==> config.mk <==
export PLATFORM = ihp-sg13g2
export DESIGN_NAME = rca_mp_seq
export DESIGN_NICKNAME = d
export VERILOG_FILES = /design/src/rtl/rca_mp_seq.sv
export SDC_FILE = /design/constraint.sdc
export NUM_CORES = 1
export LEC_CHECK = 0
export ABC_AREA = 1
export BUFFER_PORTS_ARGS = -buffer_cell sg13g2_buf_2
export CORE_MARGIN = 20
export CORE_UTILIZATION = 49
export DETAILED_ROUTE_END_ITERATION = 6
export GPL_TIMING_DRIVEN = 1
export PLACE_DENSITY = 0.78
export SLEW_MARGIN = 20
export SYNTH_ARGS = -nofsm -noshare
export SYNTH_HDL_FRONTEND = slang
export SYNTH_SLANG_ARGS = --single-unit
==> constraint.sdc <==
create_clock -name clk -period 1.7 [get_ports clk]
set_clock_uncertainty 0.15 [all_clocks]
set_input_delay 0.255 -clock clk [delete_from_list [all_inputs] [get_ports clk]]
set_output_delay 0.255 -clock clk [all_outputs]
set_load 0.1 [all_outputs]
==> src/rtl/rca_mp_seq.sv <==
// Multi-precision adder: one CHUNK-bit ripple-carry slice is reused for every
// slice of a WIDTH-bit add. Define RCA_MP_OVF_EN to add the signed-overflow output.

module RCA_p #(
  parameter int N = 8
) (
  input  logic [N-1:0] A,
  input  logic [N-1:0] B,
  input  logic         CIN,
  output logic [N-1:0] SUM,
  output logic         COUT
);
  logic [N:0] c;

  always_comb begin
    c[0] = CIN;
    for (int i = 0; i < N; i++) begin
      SUM[i]   = A[i] ^ B[i] ^ c[i];
      c[i+1]   = (A[i] & B[i]) | (c[i] & (A[i] ^ B[i]));
    end
    COUT = c[N];
  end
endmodule

module rca_mp_seq #(
  parameter int WIDTH = 32,
  parameter int CHUNK = 8
) (
  input  logic             clk,
  input  logic             rst_n,
  input  logic             in_valid,
  output logic             in_ready,
  input  logic [WIDTH-1:0] a,
  input  logic [WIDTH-1:0] b,
  input  logic             cin,
  output logic             out_valid,
  input  logic             out_ready,
  output logic [WIDTH-1:0] sum,
  output logic             cout,
  output logic             busy
`ifdef RCA_MP_OVF_EN
  ,
  output logic             ovf
`endif
);
  localparam int NCHUNK = WIDTH / CHUNK;
  localparam int IDXW   = (NCHUNK > 1) ? $clog2(NCHUNK) : 1;
  localparam logic [IDXW-1:0] LAST_IDX = IDXW'(NCHUNK - 1);

  typedef enum logic [1:0] {
    IDLE = 2'd0,
    RUN  = 2'd1,
    DONE = 2'd2
  } state_t;

  state_t           state;
  logic [IDXW-1:0]  idx;
  logic             carry;
  logic [WIDTH-1:0] a_reg;
  logic [WIDTH-1:0] b_reg;
  logic [CHUNK-1:0] add_sum;
  logic             add_cout;

  RCA_p #(CHUNK) u_slice (
    .A    (a_reg[idx*CHUNK +: CHUNK]),
    .B    (b_reg[idx*CHUNK +: CHUNK]),
    .CIN  (carry),
    .SUM  (add_sum),
    .COUT (add_cout)
  );

  assign in_ready  = (state == IDLE);
  assign out_valid = (state == DONE);
  assign busy      = (state == RUN);

  // NOTE: sequential state uses non-blocking assignments so every register
  // samples pre-edge values, independent of statement order.
  always_ff @(posedge clk or negedge rst_n) begin
    if (!rst_n) begin
      state <= IDLE;
      idx   <= '0;
      carry <= 1'b0;
      a_reg <= '0;
      b_reg <= '0;
      sum   <= '0;
      cout  <= 1'b0;
`ifdef RCA_MP_OVF_EN
      ovf   <= 1'b0;
`endif
    end else begin
      case (state)
        IDLE: begin
          if (in_valid) begin
            a_reg <= a;
            b_reg <= b;
            carry <= cin;
            idx   <= '0;
            state <= RUN;
          end
        end
        RUN: begin
          sum[idx*CHUNK +: CHUNK] <= add_sum;
          carry                   <= add_cout;
          if (idx == LAST_IDX) begin
            cout  <= add_cout;
`ifdef RCA_MP_OVF_EN
            // Top slice is being written this edge, so use the adder outputs directly.
            ovf   <= a_reg[WIDTH-1] ^ b_reg[WIDTH-1] ^ add_sum[CHUNK-1] ^ add_cout;
`endif
            state <= DONE;
          end else begin
            idx <= idx + IDXW'(1);
          end
        end
        DONE: begin
          if (out_ready) state <= IDLE;
        end
        default: state <= IDLE;
      endcase
    end
  end
endmodule
=== Yosys cells after proc, flatten, opt, wreduce, memory -nomap -nowiden ===
Index checks and enable logic that the tools add are counted.

* $add $sub $neg: 2
* Equality and inequality tests: 7
* Shift operators: 4
* Mux-type cells: 10
* Bitwise operators: 40
* Reduce and logical (&&, ||, !) cells: 7

{| class="wikitable"
|+ Operators by type and width
! operator !! number
|-
| $shiftx 32x6->8 || 2
|-
| $neg 5->34 || 1
|-
| $shift 8x34->32 const A || 1
|-
| $shiftx 8x34->32 || 1
|-
| $bwmux 32 || 1
|-
| $and 1x1->1 || 16
|-
| $xor 1x1->1 || 16
|-
| $mux 2 || 5
|-
| $or 1x1->1 || 8
|-
| $pmux 2 s3 || 1
|-
| $reduce_and 2->1 || 3
|-
| $reduce_and 3->1 || 2
|-
| $eq 2x2->1 const B || 2
|-
| $ne 2x1->1 const B || 2
|-
| $ne 2x2->1 const B || 2
|-
| $pmux 2 s2 || 1
|-
| $add 2x1->2 const B || 1
|-
| $eq 2x1->1 const B || 1
|-
| $logic_not 2->1 || 1
|-
| $pmux 1 s2 || 1
|-
| $reduce_bool 2->1 || 1
|-
| $mux 1 || 1
|}

* Flip-flop bits (word level): 102
* Logic and storage cells: 77

=== Logic depth before layout (Yosys ltp) ===
Gate-level depths: netlist (run 1).

* Word-level depth: 19
* Mapped depth: 22
* Gate-level depth less buffers: 21

=== Modules after synthesis ===
From an unflattened synthesis (run 1), not the netlist that was laid out.

* Cell total of the unflattened synthesis: 536
* Area, all modules: 8547.1 µm²

{| class="wikitable"
|+ By module, submodules not included
! module !! instances !! cells an instance !! area each (µm²)
|-
| rca_mp_seq || 1 || 492 || 8075.3
|-
| RCA_p || 1 || 44 || 471.7
|}

=== Worst setup path before layout (run 1) ===
Ideal clock, no wire load.

* Path type: register -> register
* From: reg state[0]
* To: reg sum[24]
* Library setup time: 0.125 ns
* Data arrival time: 1.685 ns
* Required time: 1.425 ns
* Slack: -0.261 ns
* Cell stages (with the launch flop): 8
* Buffers on the path: 1
* Clock period less this slack: 1.961 ns
* Cells stage by stage: dfrbpq_1 > inv_1 > nor2_1 > inv_1 > nor2_1 > buf_1 > nor2_1 > a21oi_1

* Word-level cells in the longest chain between the ends: 1

{| class="wikitable"
|+ Ends and longest elaborated chain
! element !! line !! RTL
|-
| start, declared || 56 || <nowiki>state_t state;</nowiki>
|-
| start signal, assigned || 80 || <nowiki>state <= IDLE;</nowiki>
|-
| start signal, assigned || 98 || <nowiki>state <= RUN;</nowiki>
|-
| start signal, assigned || 110 || <nowiki>state <= DONE;</nowiki>
|-
| $eq 2x1->1 || -- ||
|-
| via busy || 40 || <nowiki>output logic busy</nowiki>
|-
| end signal, assigned by index || 102 || <nowiki>sum[idx*CHUNK +: CHUNK] <= add_sum;</nowiki>
|-
| end, declared || 38 || <nowiki>output logic [WIDTH-1:0] sum,</nowiki>
|}

The timed path passes the listed nets, and every way through them passes these cells.
A chain may end at the register's enable or synchronous reset.

=== Worst setup path in the final report (run 1) ===
* From: reg idx[1]
* To: reg sum[30]

* Word-level cells in the longest chain between the ends: 19
* Elaborated cells between the ends (all ways): 43
* Classes of those cells: add/sub: 1; shift: 4; mux: 1; bitwise: 37

{| class="wikitable"
|+ Ends and longest elaborated chain
! element !! line !! RTL
|-
| start, declared || 57 || <nowiki>logic [IDXW-1:0] idx;</nowiki>
|-
| start signal, assigned || 112 || <nowiki>idx <= idx + IDXW'(1);</nowiki>
|-
| $shiftx 32x6->8, on equally long branches || 65, 66 ||
|-
| $xor 1x1->1 || 18, 19 ||
|-
| $and 1x1->1 || 19 || <nowiki>c[i+1] = (A[i] & B[i]) | (c[i] & (A[i] ^ B[i]));</nowiki>
|-
| $or 1x1->1 || 19 ||
|-
| $and 1x1->1 || 19 ||
|-
| $or 1x1->1 || 19 ||
|-
| $and 1x1->1 || 19 ||
|-
| $or 1x1->1 || 19 ||
|-
| [3 not listed] || -- ||
|-
| $or 1x1->1 || 19 ||
|-
| $and 1x1->1 || 19 ||
|-
| $or 1x1->1 || 19 ||
|-
| $and 1x1->1 || 19 ||
|-
| $or 1x1->1 || 19 ||
|-
| $xor 1x1->1 || 18 || <nowiki>SUM[i] = A[i] ^ B[i] ^ c[i];</nowiki>
|-
| $shiftx 8x34->32 || 102 ||
|-
| $bwmux 32 * || 102 ||
|}

Mark *: on every way between the ends. The rest lies on a longest branch, timed or not.

==> summary.md, run 1 <==
| Metric | Value |
|---|---|
| CP peak stage delay | 0.23 ns |
| Routed wire length on Metal3 | approximately 7.8 mm |
| Crit-path most repeated cell | nand2_2 |
| Yosys reg bits | 102 |
| Starting density of the core | 51.0% |
| Core area | 16000 µm² |
| Crit path kind | flop to flop |
| PortBufs | 104 |
| Sequential Area | between 5000 and 6000 µm² |
| Critical path peak fanout | 5 |
| Worst-path clk slew | 0.04 ns |
| Taps Inserted | 0 |
| DR pass1 iterations | 4 |
| Max-slew violation count | 0 |
| Distinct cells, synth | 23 |
| Most frequent cells in the layout | 120 x buf_2, 100 x dfrbpq_1, 81 x buf_1 |
| Top Usage Layer GRT | Metal2 |
| H-tree depth | 4 |
| WP data arrival | 1.89 ns |
| Number of global-route vias before repair | 4093 |
| Wirelength per Cell | 26.9 µm |
| Cells after Synth | 398 |
| Clk buf depth | 2 |
| DRT iter0 DRCs | 164 |
| Commonest non-fill, non-tap cell in the layout | buf_2 |
| Share of cells above drive strength 1 | 28.6% |
| Setup TNS | -1.91 ns |
| Area Growth Syn to Fin | 40.4% |
| DRC viols | 0 |
| Hold Path Class | primary input to flop |
| Synth area leader | dfrbpq_1 |
| Clock latency on the worst-skew pair | 0.34 ns |
| Setup violators final | 22 |
| CTS tree | done |
| Max-fanout violation count | 1 |
| Metal4 Usage GRT | 0% |
| Run status | complete, but fails checks |
| Row cnt | 33 |
| Multi-input combinational cell area | 3110 µm² |
| CTS root buffer | buf_4 |
| Layout fillers | 652 |
| Metal4 wire length | 275 µm |
| Fin crit period | roughly 1.8 ns |
| Area contributors post-synth | dfrbpq_1 61%, mux2_1 14%, nand2_1 5.1% |
| Data required, critical path | 1.77 ns |
| Crit-path cells | nor2_2, nand2_2, o21ai_1, nor2_2, xnor2_1, o21ai_1, nand2_1, nand2_2, nand2_2, nand2_2, nand2_2, nand2_2, nand2_2, nand2_2, xnor2_1, buf_2, a21oi_2 |
| Vias | around 3800 |
| DRT Metal2 WL | 10.2 mm |
| Final WS setup | -0.120 ns |
| Die area | 28600 µm² |
| Largest net degree at the start of global routing | 17 |
| TritonCTS Buffers | 17 |
| Die Span Y | 169 µm |
| Syn Std Cell Area | 8190 µm² |
| Top-area cell type share of the netlist area | between 60% and 70% |
| DRT antenna net count | 0 |
| Clock Sinks | 102 |
| Dpl hpwl | 12.6 mm |
| Initial antenna violation count | 0 |
| Worst-Margin Slew | 0.400 ns |
| CP max-delay cell | dfrbpq_2 |
| FMAX | 549 MHz |
| RePlAce Congestion | 0.527 |
| Fin. Hold Viols | 0 |
| Die Span X | about 170 µm |
| GRT Metal2 Usage | 23.2% |
| Tcrit/Tclk final | 107% |
| WL final | 18.3 mm |
| Metal3 Track Usage GR | between 10% and 20% |
| First-pass GRT wire length | 28.1 mm |
| GRT Overall Usage | 8.76% |
| Synthesis warning total | 1 |
| Seq/Total Area, Yosys | 61.0% |
| Max Cap Viol | 0 |
| Diode count | 0 |
| Startpoint type of the worst setup path | flop |
| Layout Nets | 735 |
| Most used flip-flop cell after synthesis | dfrbpq_1 |
| Failing checks | max-fanout violations, negative setup slack |
| Rel. slew slack | 84.0% |
| Vias/cell | 5.63 |
| GRT overflow | 0 |
| Num ports | 105 |
| RSZ-0062 raised after global routing | yes |
| Syn Nets | 467 |
| Endpoint class of the critical path | flop |
| Syn avg cell area | 20.6 µm² |
## per-stage QoR
step                instances  setup WS [ns]  utilization [%]  hold slack [ns]  cell area, µm²
floorplan                 398        0.00149                -            0.121            8200
global placement          561        -0.0583             59.8            0.142            9600
detailed placement        561         -0.117             59.8            0.143            9600
CTS                       684        -0.0442             71.4           0.0232           11500
global route              679         -0.265             71.6           0.0378           11500
finish                    679         -0.120             71.6           0.0507           11500
## logic make-up (layout without fill, tap and decap cells)
logic type,after synthesis,after routing,share of synthesized area (%)
AO/OA/AOI/OAI,55,55,6.40
XOR/XNOR,14,14,2.48
buffers and inverters,29,310,2.68
flip-flops,102,102,61.0
multiplexers,65,65,14.4
AND/OR/NAND/NOR,133,133,13.0
## path summary, 6_finish.rpt
check,start,endpoint,slack [ns],cells after the start
setup / recovery,idx[1],sum[30],-0.12,17
hold / removal,cin,carry,0.05,4
setup reg to reg,idx[1],sum[30],-0.12,17
hold reg to reg,sum[8],sum[8],0.16,2
max in group asynchronous,rst_n,a_reg[23],0.86,3
min in group asynchronous,rst_n,sum[27],0.09,2
## layer usage
layer   vias up  share of wire (%)
Metal1     1985                  -
Metal2     1790                 56
Metal3       50                 43
Metal4        0                1.5
Metal5        -                  0
## repair_timing
| item | in CTS | in global routing |
|---|---|---|
| gates resized for setup | 25 | 13 |
| setup endpoints to repair | 18 | 34 |
| hold endpoints to repair | 65 | 0 |
| pin swaps | 7 | 16 |
| setup buffers | 26 | 7 |
| hold buffers | 65 | 0 |
## cells in the mapped netlist, types with 3 or more instances
cell,number
dfrbpq_1,102
mux2_1,65
nand2_1,58
nor2_1,44
a21oi_1,34
a22oi_1,14
buf_1,14
nand2_2,12
inv_1,9
nand3_1,7
o21ai_1,7
xnor2_1,7
xor2_1,7
nand4_1,5
inv_2,3
nor2_2,3
## final cells by class
type | count | share of cell area [%]
Inverter | 12 | 0.647
Timing Repair Buffer | 266 | 24.5
Multi-Input combinational cell | 267 | 27.1
Clock inverter | 10 | 0.474
Clock buffer | 22 | 3.73
Sequential cell | 102 | 43.5
## critical path, delay by kind of cell, from the launching register on
kind / cells / cell delay [ns]
AO/OA/AOI/OAI: 3 / 0.26
XOR/XNOR: 2 / 0.22
buffers and inverters: 1 / 0.13
flip-flops: 1 / 0.23
AND/OR/NAND/NOR: 11 / 0.71
Power of run 1 is left out: the tool's default activity adds up to more than one toggle a clock period on the data nets, which glitch-free logic cannot reach.
==> run 2, diff against run 1 <==
--- a/config.mk
+++ b/config.mk
@@ -5,14 +5,14 @@
 export SDC_FILE = /design/constraint.sdc
 export NUM_CORES = 1
 export LEC_CHECK = 0
-export ABC_AREA = 1
 export BUFFER_PORTS_ARGS = -buffer_cell sg13g2_buf_2
 export CORE_MARGIN = 20
-export CORE_UTILIZATION = 49
+export CORE_UTILIZATION = 50
 export DETAILED_ROUTE_END_ITERATION = 6
 export GPL_TIMING_DRIVEN = 1
 export PLACE_DENSITY = 0.78
 export SLEW_MARGIN = 20
 export SYNTH_ARGS = -nofsm -noshare
 export SYNTH_HDL_FRONTEND = slang
+export SYNTH_HIERARCHICAL = 1
 export SYNTH_SLANG_ARGS = --single-unit
==> run 2 against run 1 <==
  * The run still ends with max-fanout violations, negative setup slack unresolved
  * Clock-buffer cell count fell by 5
  * Global-route usage fell by 0.54 points
  * First-iteration DRC count rose by 7.3%
  * Sequential share of layout area fell by 0.27 points
  * Register-to-register slack improved by 0.03 ns
  * Area after synthesis rose by 5.3%
  * Via count fell by 8.3%
  * Hold slack got worse by 0.013 ns
  * Design area rose by 0.62%
  * Critical path depth fell by 6
  * Final cell count fell by 14%
  * Critical path type unchanged
  * Critical endpoint is now carry
  * Highest routed layer unchanged
==> summary.md, run 2 <==
| Metric | Value |
|---|---|
| Run status | complete, but fails checks |
| Failing checks | max-fanout violations, negative setup slack |
| Dpl hpwl | 12.6 mm |
| GRT Metal2 Usage | about a fifth |
| Area contributors post-synth | dfrbpq_1 58%, mux2_1 20%, mux4_1 7.1% |
| DRT antenna net count | 0 |
| Commonest non-fill, non-tap cell in the layout | buf_2 |
| Setup violators final | 17 |
| Cells after Synth | 325 |
| GRT overflow | 0 |
| Metal4 Usage GRT | less than 1% |
| GRT Overall Usage | 8.23% |
| Diode count | 0 |
| Die Span Y | around 170 µm |
| Starting density of the core | 51.2% |
| WP data arrival | ~1.9 ns |
| Row cnt | 34 |
| Crit path kind | flop to flop |
| Critical R2R Capture | carry |
| Count leader, synth | dfrbpq_1 |
| Hold path cells | 4 |
| Distinct cells, synth | 30 |
| Clock latency on the worst-skew pair | 0.34 ns |
| RePlAce Congestion | 0.538 |
| Area Growth Syn to Fin | 34.1% |
| Hold Path Class | primary input to flop |
| Share of cells above drive strength 1 | 27.2% |
| Fin. Hold Viols | 0 |
| Syn Nets | 394 |
| Core area | around 17000 µm² |
| WL final | between 15 and 20 mm |
| CP max-delay cell | mux4_1 |
| FMAX | 558 MHz |
| Taps Inserted | 0 |
| Clk buf depth | 2 |
| HP Start | cin |
| R2r setup slk | -0.09 ns |
| DRC viols | 0 |
| Hold worst-path end | carry |
| Yosys reg bits | between 100 and 150 |
| Top Usage Layer GRT | Metal2 |
| Initial antenna violation count | 0 |
| Number of global-route vias before repair | 3699 |
| Num ports | around 110 |
| Setup TNS | -0.759 ns |
| R2R Path Start | idx[0] |
| CTS root buffer | buf_4 |
| Largest net degree at the start of global routing | 17 |
| Worst-Margin Slew | 0.263 ns |
| Synthesis warning total | 4 |
| Data required, critical path | 1.77 ns |
| Die Span X | between 150 and 200 µm |
| Tcrit/Tclk final | 105% |
| First-pass GRT wire length | 26.4 mm |
| H-tree depth | 4 |
| Pre-CTS WS | -0.122 ns |
| CTS tree | done |
| Top-area cell type share of the netlist area | slightly below 60% |
| Crit-path cells | buf_8, buf_1, mux4_1, nand2_1, and3_1, a22oi_1, buf_2, a221oi_1, a21oi_2, a22oi_1, nand2_1 |
| Endpoint class of the critical path | flop |
| Die area | around 30000 µm² |
| Max Cap Viol | 0 |
| Seq/Total Area, Yosys | 58.0% |
| Vias/cell | 5.99 |
| Reg2reg path depth | 11 |
| Worst-path clk slew | 0.04 ns |
| Max-slew violation count | 0 |
| DRT iter0 DRCs | 176 |
| Syn Std Cell Area | 8620 µm² |
| Max-fanout violation count | 1 |
| DR pass1 iterations | 4 |
| Syn avg cell area | 26.5 µm² |
| Fin crit period | 1.79 ns |
| Synth top cells by count | 102 x dfrbpq_1, 97 x mux2_1, 16 x mux4_1 |
| Clock Sinks | 102 |
| TritonCTS Buffers | 17 |
| Vias | 3507 |
| RSZ-0062 raised after global routing | yes |
| Layout Nets | 646 |
| Most used flip-flop cell after synthesis | dfrbpq_1 |
| Most frequent cells in the layout | 118 x buf_2, 100 x dfrbpq_1, 97 x mux2_1 |
| Rel. slew slack | 89.5% |
| PortBufs | 104 |
| Final WS setup | -0.0918 ns |
| Startpoint type of the worst setup path | flop |
| Metal3 Track Usage GR | 12.7% |
| CP peak stage delay | 0.27 ns |
| Critical path peak fanout | 6 |
| Synth area leader | dfrbpq_1 |
| Wirelength per Cell | 30.0 µm |
## run 2: changes by cell type in the layout (fill, tap and decap cells not counted), moves of 5 or more
cell	change
nand2_1	-42
mux2_1	+32
nor2_1	-27
buf_1	-26
nand2_2	-19
mux4_1	+16
a21oi_1	-15
a21oi_2	-12
a22oi_1	-10
nor2_2	-8
inv_1	-6
nand3_1	-5
nand4_1	-5
nor3_1	+5
## run 2: cells by family (layout without fill, tap and decap cells)
group,after synthesis,count (layout),share of synthesized area [%]
AND/OR/NAND/NOR,56,56,6.00
multiplexers,113,113,27.5
flip-flops,102,102,58.0
buffers and inverters,18,278,3.54
AO/OA/AOI/OAI,21,21,2.50
XOR/XNOR,15,15,2.53
## run 2: per-layer routing
layer	vias up	wire length, µm
Metal4	0	593
Metal1	1798	-
Metal5	-	0
Metal3	84	7840
Metal2	1625	9100
## run 2: area by class of cell
class / instances / area [µm²]
repair buffers: 248 / 2730
inverters: 3 / 16.3
multi-input cells: 205 / 3360
clock buffers: 17 / 392
clock inverters: 10 / 54.4
fillers: 699 / 5280
flip-flops and latches: 102 / 5000
## run 2: stage by stage
step / instance area, µm² / hold slack [ns] / cells / utilization [%]
after global routing: 11600 / 0.0183 / 585 / 68.6
after detailed placement: 9890 / 0.160 / 482 / 58.7
after global placement: 9890 / 0.159 / 482 / 58.7
after CTS: 11500 / 0.0103 / 583 / 68.5
final: 11600 / 0.0378 / 585 / 68.6
after floorplan: 8700 / 0.149 / 325 / -
## run 2: how the worst max path moves through the flow
| stage | slack (ns) | endpoint | from | cells after the start |
|---|---|---|---|---|
| 4_1_cts | -0.006 | carry | idx[0] | 11 |
| 2_1_floorplan | -0.04 | sum[15] | idx[0] | 10 |
| 3_3_place_gp | -0.03 | sum[15] | idx[1] | 8 |
| 3_5_place_dp | -0.12 | sum[15] | idx[1] | 8 |
| 5_1_grt | -0.16 | carry | idx[0] | 10 |
| 6_report | -0.09 | carry | idx[0] | 11 |
## run 2: timing repair
action                                  4_1_cts  5_1_grt
endpoints found under the setup margin       22       23
pin swaps                                    14        7
gates resized for setup                      15        1
setup buffers                                 8        1
endpoints found under the hold margin        66        4
hold buffers                                 66        1
## run 2: worst max-delay path: cells and delay by family (launching register included)
kind | cells | cell delay, ns
buffers and inverters | 3 | 0.31
multiplexers | 1 | 0.27
AND/OR/NAND/NOR | 3 | 0.25
AO/OA/AOI/OAI | 4 | 0.47
flip-flops | 1 | 0.22
Power of run 2 is left out for the same reason.
==> run 3, diff against run 2 <==
--- a/config.mk
+++ b/config.mk
@@ -5,6 +5,7 @@
 export SDC_FILE = /design/constraint.sdc
 export NUM_CORES = 1
 export LEC_CHECK = 0
+export ABC_AREA = 1
 export BUFFER_PORTS_ARGS = -buffer_cell sg13g2_buf_2
 export CORE_MARGIN = 20
 export CORE_UTILIZATION = 50
==> run 3 against run 2 <==
  * The flow still finishes with violations (max-fanout violations, negative setup slack)
  * Fmax down 6.5%
  * Global-route usage up 0.83 points
  * Utilization increased by 3.1 points
  * Critical path type unchanged
  * Critical endpoint is now sum[23]
  * Largest cell class unchanged
  * Highest routed layer unchanged
==> summary.md, run 3 <==
| Metric | Value |
|---|---|
| Run status | complete, but fails checks |
| Failing checks | max-fanout violations, negative setup slack |
| Crit-path cells | inv_2, nor2_2, buf_1, buf_1, a22oi_1, nand2_1, xor2_1, nand2_2, nand2_2, nand2_2, nand2_2, nand2_2, nand2_2, nand2_2, nand2_2, nand2_2, nand2_2, inv_4, o21ai_1 |
| Distinct cells, synth | 19 |
| H-tree depth | 4 |
| Synthesis warning total | 4 |
| Fin cells | 820 |
| Max Cap Viol | 0 |
| VDD IR max | 54.3 mV |
| Placement-stage cell area | 9970 µm² |
| Syn Nets | roughly 610 |
| Top-area cell type share of the netlist area | 58.5% |
| Crit path kind | flop to flop |
| Endpoint class of the critical path | flop |
| Clk buf depth | 2 |
| Fin crit period | 1.92 ns |
| DRT iter0 DRCs | 206 |
| Most used flip-flop cell after synthesis | dfrbpq_1 |
| Fin. Hold Viols | 0 |
| Max-fanout violation count | 1 |
| Die Span Y | 171 µm |
| PortBufs | 104 |
| Synth top cells by count | 139 x nand2_1, 102 x dfrbpq_1, 99 x o21ai_1 |
| Hold Path Class | primary input to flop |
| First-pass GRT wire length | just under 30 mm |
| Post-route design area | between 10000 and 15000 µm² |
| Taps Inserted | 0 |
| DRC viols | 0 |
| CTS tree | done |
| Cells after Synth | 536 |
| Reg2reg path depth | 19 |
| Area Growth Syn to Fin | 36.7% |
| Tcrit/Tclk final | 113% |
| Layout Nets | 881 |
| Num ports | about 110 |
| Final WS setup | -0.216 ns |
| Total power | 12.2 mW |
| Pre-CTS WS | -0.148 ns |
| WP data arrival | 1.97 ns |
| FMAX | 522 MHz |
| WP depth | 19 |
| Initial antenna violation count | 0 |
| CP peak stage delay | 0.22 ns |
| RePlAce Congestion | 0.539 |
| Rel. slew slack | roughly nine tenths |
| Die Span X | 171 µm |
| Row cnt | 33 |
| Worst-Margin Slew | 0.270 ns |
| Setup violators final | 18 |
| Worst-path clk slew | 0.04 ns |
| Diode count | 0 |
| CTS root buffer | buf_4 |
| Layout fillers | approximately 700 |
| Synth area leader | dfrbpq_1 |
| Die area | between 20000 and 30000 µm² |
| TritonCTS Buffers | 17 |
| Syn Std Cell Area | ~8500 µm² |
| Wirelength per Cell | 23.5 µm |
| Yosys reg bits | slightly above 100 |
| DR pass1 iterations | 4 |
| Startpoint type of the worst setup path | flop |
| Max-slew violation count | 0 |
| Critical path peak fanout | 7 |
| DRT antenna net count | 0 |
| Largest net degree at the start of global routing | 17 |
| Hold path cells | 5 |
| Largest delay share family, worst path | simple AND/OR/NAND/NOR gates |
| Number of global-route vias before repair | roughly 4500 |
| Clock latency on the worst-skew pair | 0.34 ns |
| Cell Count Post-Placement | around 700 |
| GRT Overall Usage | 9.05% |
| CP max-delay cell | dfrbpq_2 |
| GRT overflow | 0 |
| Data required, critical path | 1.75 ns |
| Starting density of the core | roughly 52% |
| Leakage | 385 nW |
| Seq/Total Area, Yosys | 58.5% |
| Most frequent cells in the layout | 131 x nand2_1, 115 x buf_2, 100 x dfrbpq_1 |
| RSZ-0062 raised after global routing | yes |
| WL final | 19.3 mm |
| Commonest non-fill, non-tap cell in the layout | nand2_1 |
| Clock Sinks | 102 |
| CP Buf/Inv Count | 4 |
| Core area | approximately 16000 µm² |
| Crit-path most repeated cell | nand2_2 |
| Vias/cell | 5.44 |
| Vias | 4460 |
| Pwr dens | 1040 nW/µm² |
| Area contributors post-synth | dfrbpq_1 58%, nand2_1 12%, o21ai_1 11% |
| Count leader, synth | nand2_1 |
| Syn avg cell area | around 16 µm² |
| Share of cells above drive strength 1 | 21.3% |
| Dpl hpwl | 14.0 mm |
-- run 3: changes by cell type in the layout (fill, tap and decap cells not counted), sizes merged, moves of 9 or more --
cell   change
buf       +33
xnor2     -10
mux2      -97
nand2    +146
o21ai     +92
inv       +78
a21oi      +9
nor2b     +13
a22oi     +11
mux4      -16
xor2       +9
-- run 3: per-layer routing --
layer | vias to the layer above | track usage (%) | wire, µm
Metal1 | 2332 | - | -
Metal2 | 2002 | 23.2 | 10000
Metal3 | 126 | 13.9 | 8460
Metal4 | 0 | 0.236 | 792
Metal5 | - | 0 | 0
-- run 3: layout make-up --
class / count / area [µm²] / share of cell area [%]
Clock buffer: 17 / 392 / 3.35
Clock inverter: 10 / 54.4 / 0.466
Inverter: 81 / 470 / 4.02
Multi-Input combinational cell: 330 / 2910 / 24.9
Sequential cell: 102 / 5000 / 42.8
Timing Repair Buffer: 280 / 2860 / 24.5
-- run 3: final timing paths --
| kind | from | to | slack, ns |
|---|---|---|---|
| max in group asynchronous | rst_n | b_reg[23] | 0.55 |
| hold reg to reg | sum[6] | sum[6] | 0.14 |
| min in group asynchronous | rst_n | a_reg[31] | 0.38 |
| setup reg to reg | idx[0] | sum[23] | -0.22 |
| setup / recovery | idx[0] | sum[23] | -0.22 |
| hold / removal | cin | carry | 0.06 |
-- run 3: what timing repair did --
action,4_1_cts,5_1_grt
hold buffers,66,0
setup buffers,21,5
endpoints found under the setup margin,16,25
pin swaps,9,14
cloned,0,0
hold endpoints to repair,66,0
resized for setup,2,15
-- run 3: worst reg2reg max path, stage by stage, from the launching register on --
cell	delay (ns)
dfrbpq_2	0.22
inv_2	0.05
nor2_2	0.14
buf_1	0.13
buf_1	0.12
a22oi_1	0.09
nand2_1	0.10
xor2_1	0.17
nand2_2	0.07
nand2_2	0.04
nand2_2	0.05
nand2_2	0.04
nand2_2	0.05
nand2_2	0.05
nand2_2	0.06
nand2_2	0.05
nand2_2	0.05
nand2_2	0.04
inv_4	0.04
o21ai_1	0.09
-- run 3: kinds of logic (layout without fill, tap and decap cells) --
logic type	after synthesis	after routing	synth area share [%]
xor gates and xnor gates	14	14	2.38
buffers and inverters	104	388	7.85
DFF	102	102	58.5
and+or+nand+nor	186	186	17.2
AOI/OAI and AO/OA	130	130	14.1
-- run 3: stage by stage --
stage / utilization [%] / hold WS [ns] / TNS (ns)
2_1_floorplan: - / 0.116 / -0.713
3_3_place_gp: 61.2 / 0.126 / -0.173
3_5_place_dp: 61.2 / 0.131 / -1.56
4_1_cts: 71.5 / 0.0395 / -1.00
5_1_grt: 71.8 / 0.0334 / -4.93
6_report: 71.8 / 0.0559 / -2.88
-- run 3: power by group --
part           internal [mW]  switching (mW)
registers               4.84           0.449
clock network          0.728           0.592
logic                   1.80            3.77
(Power assumes the default switching activity.)
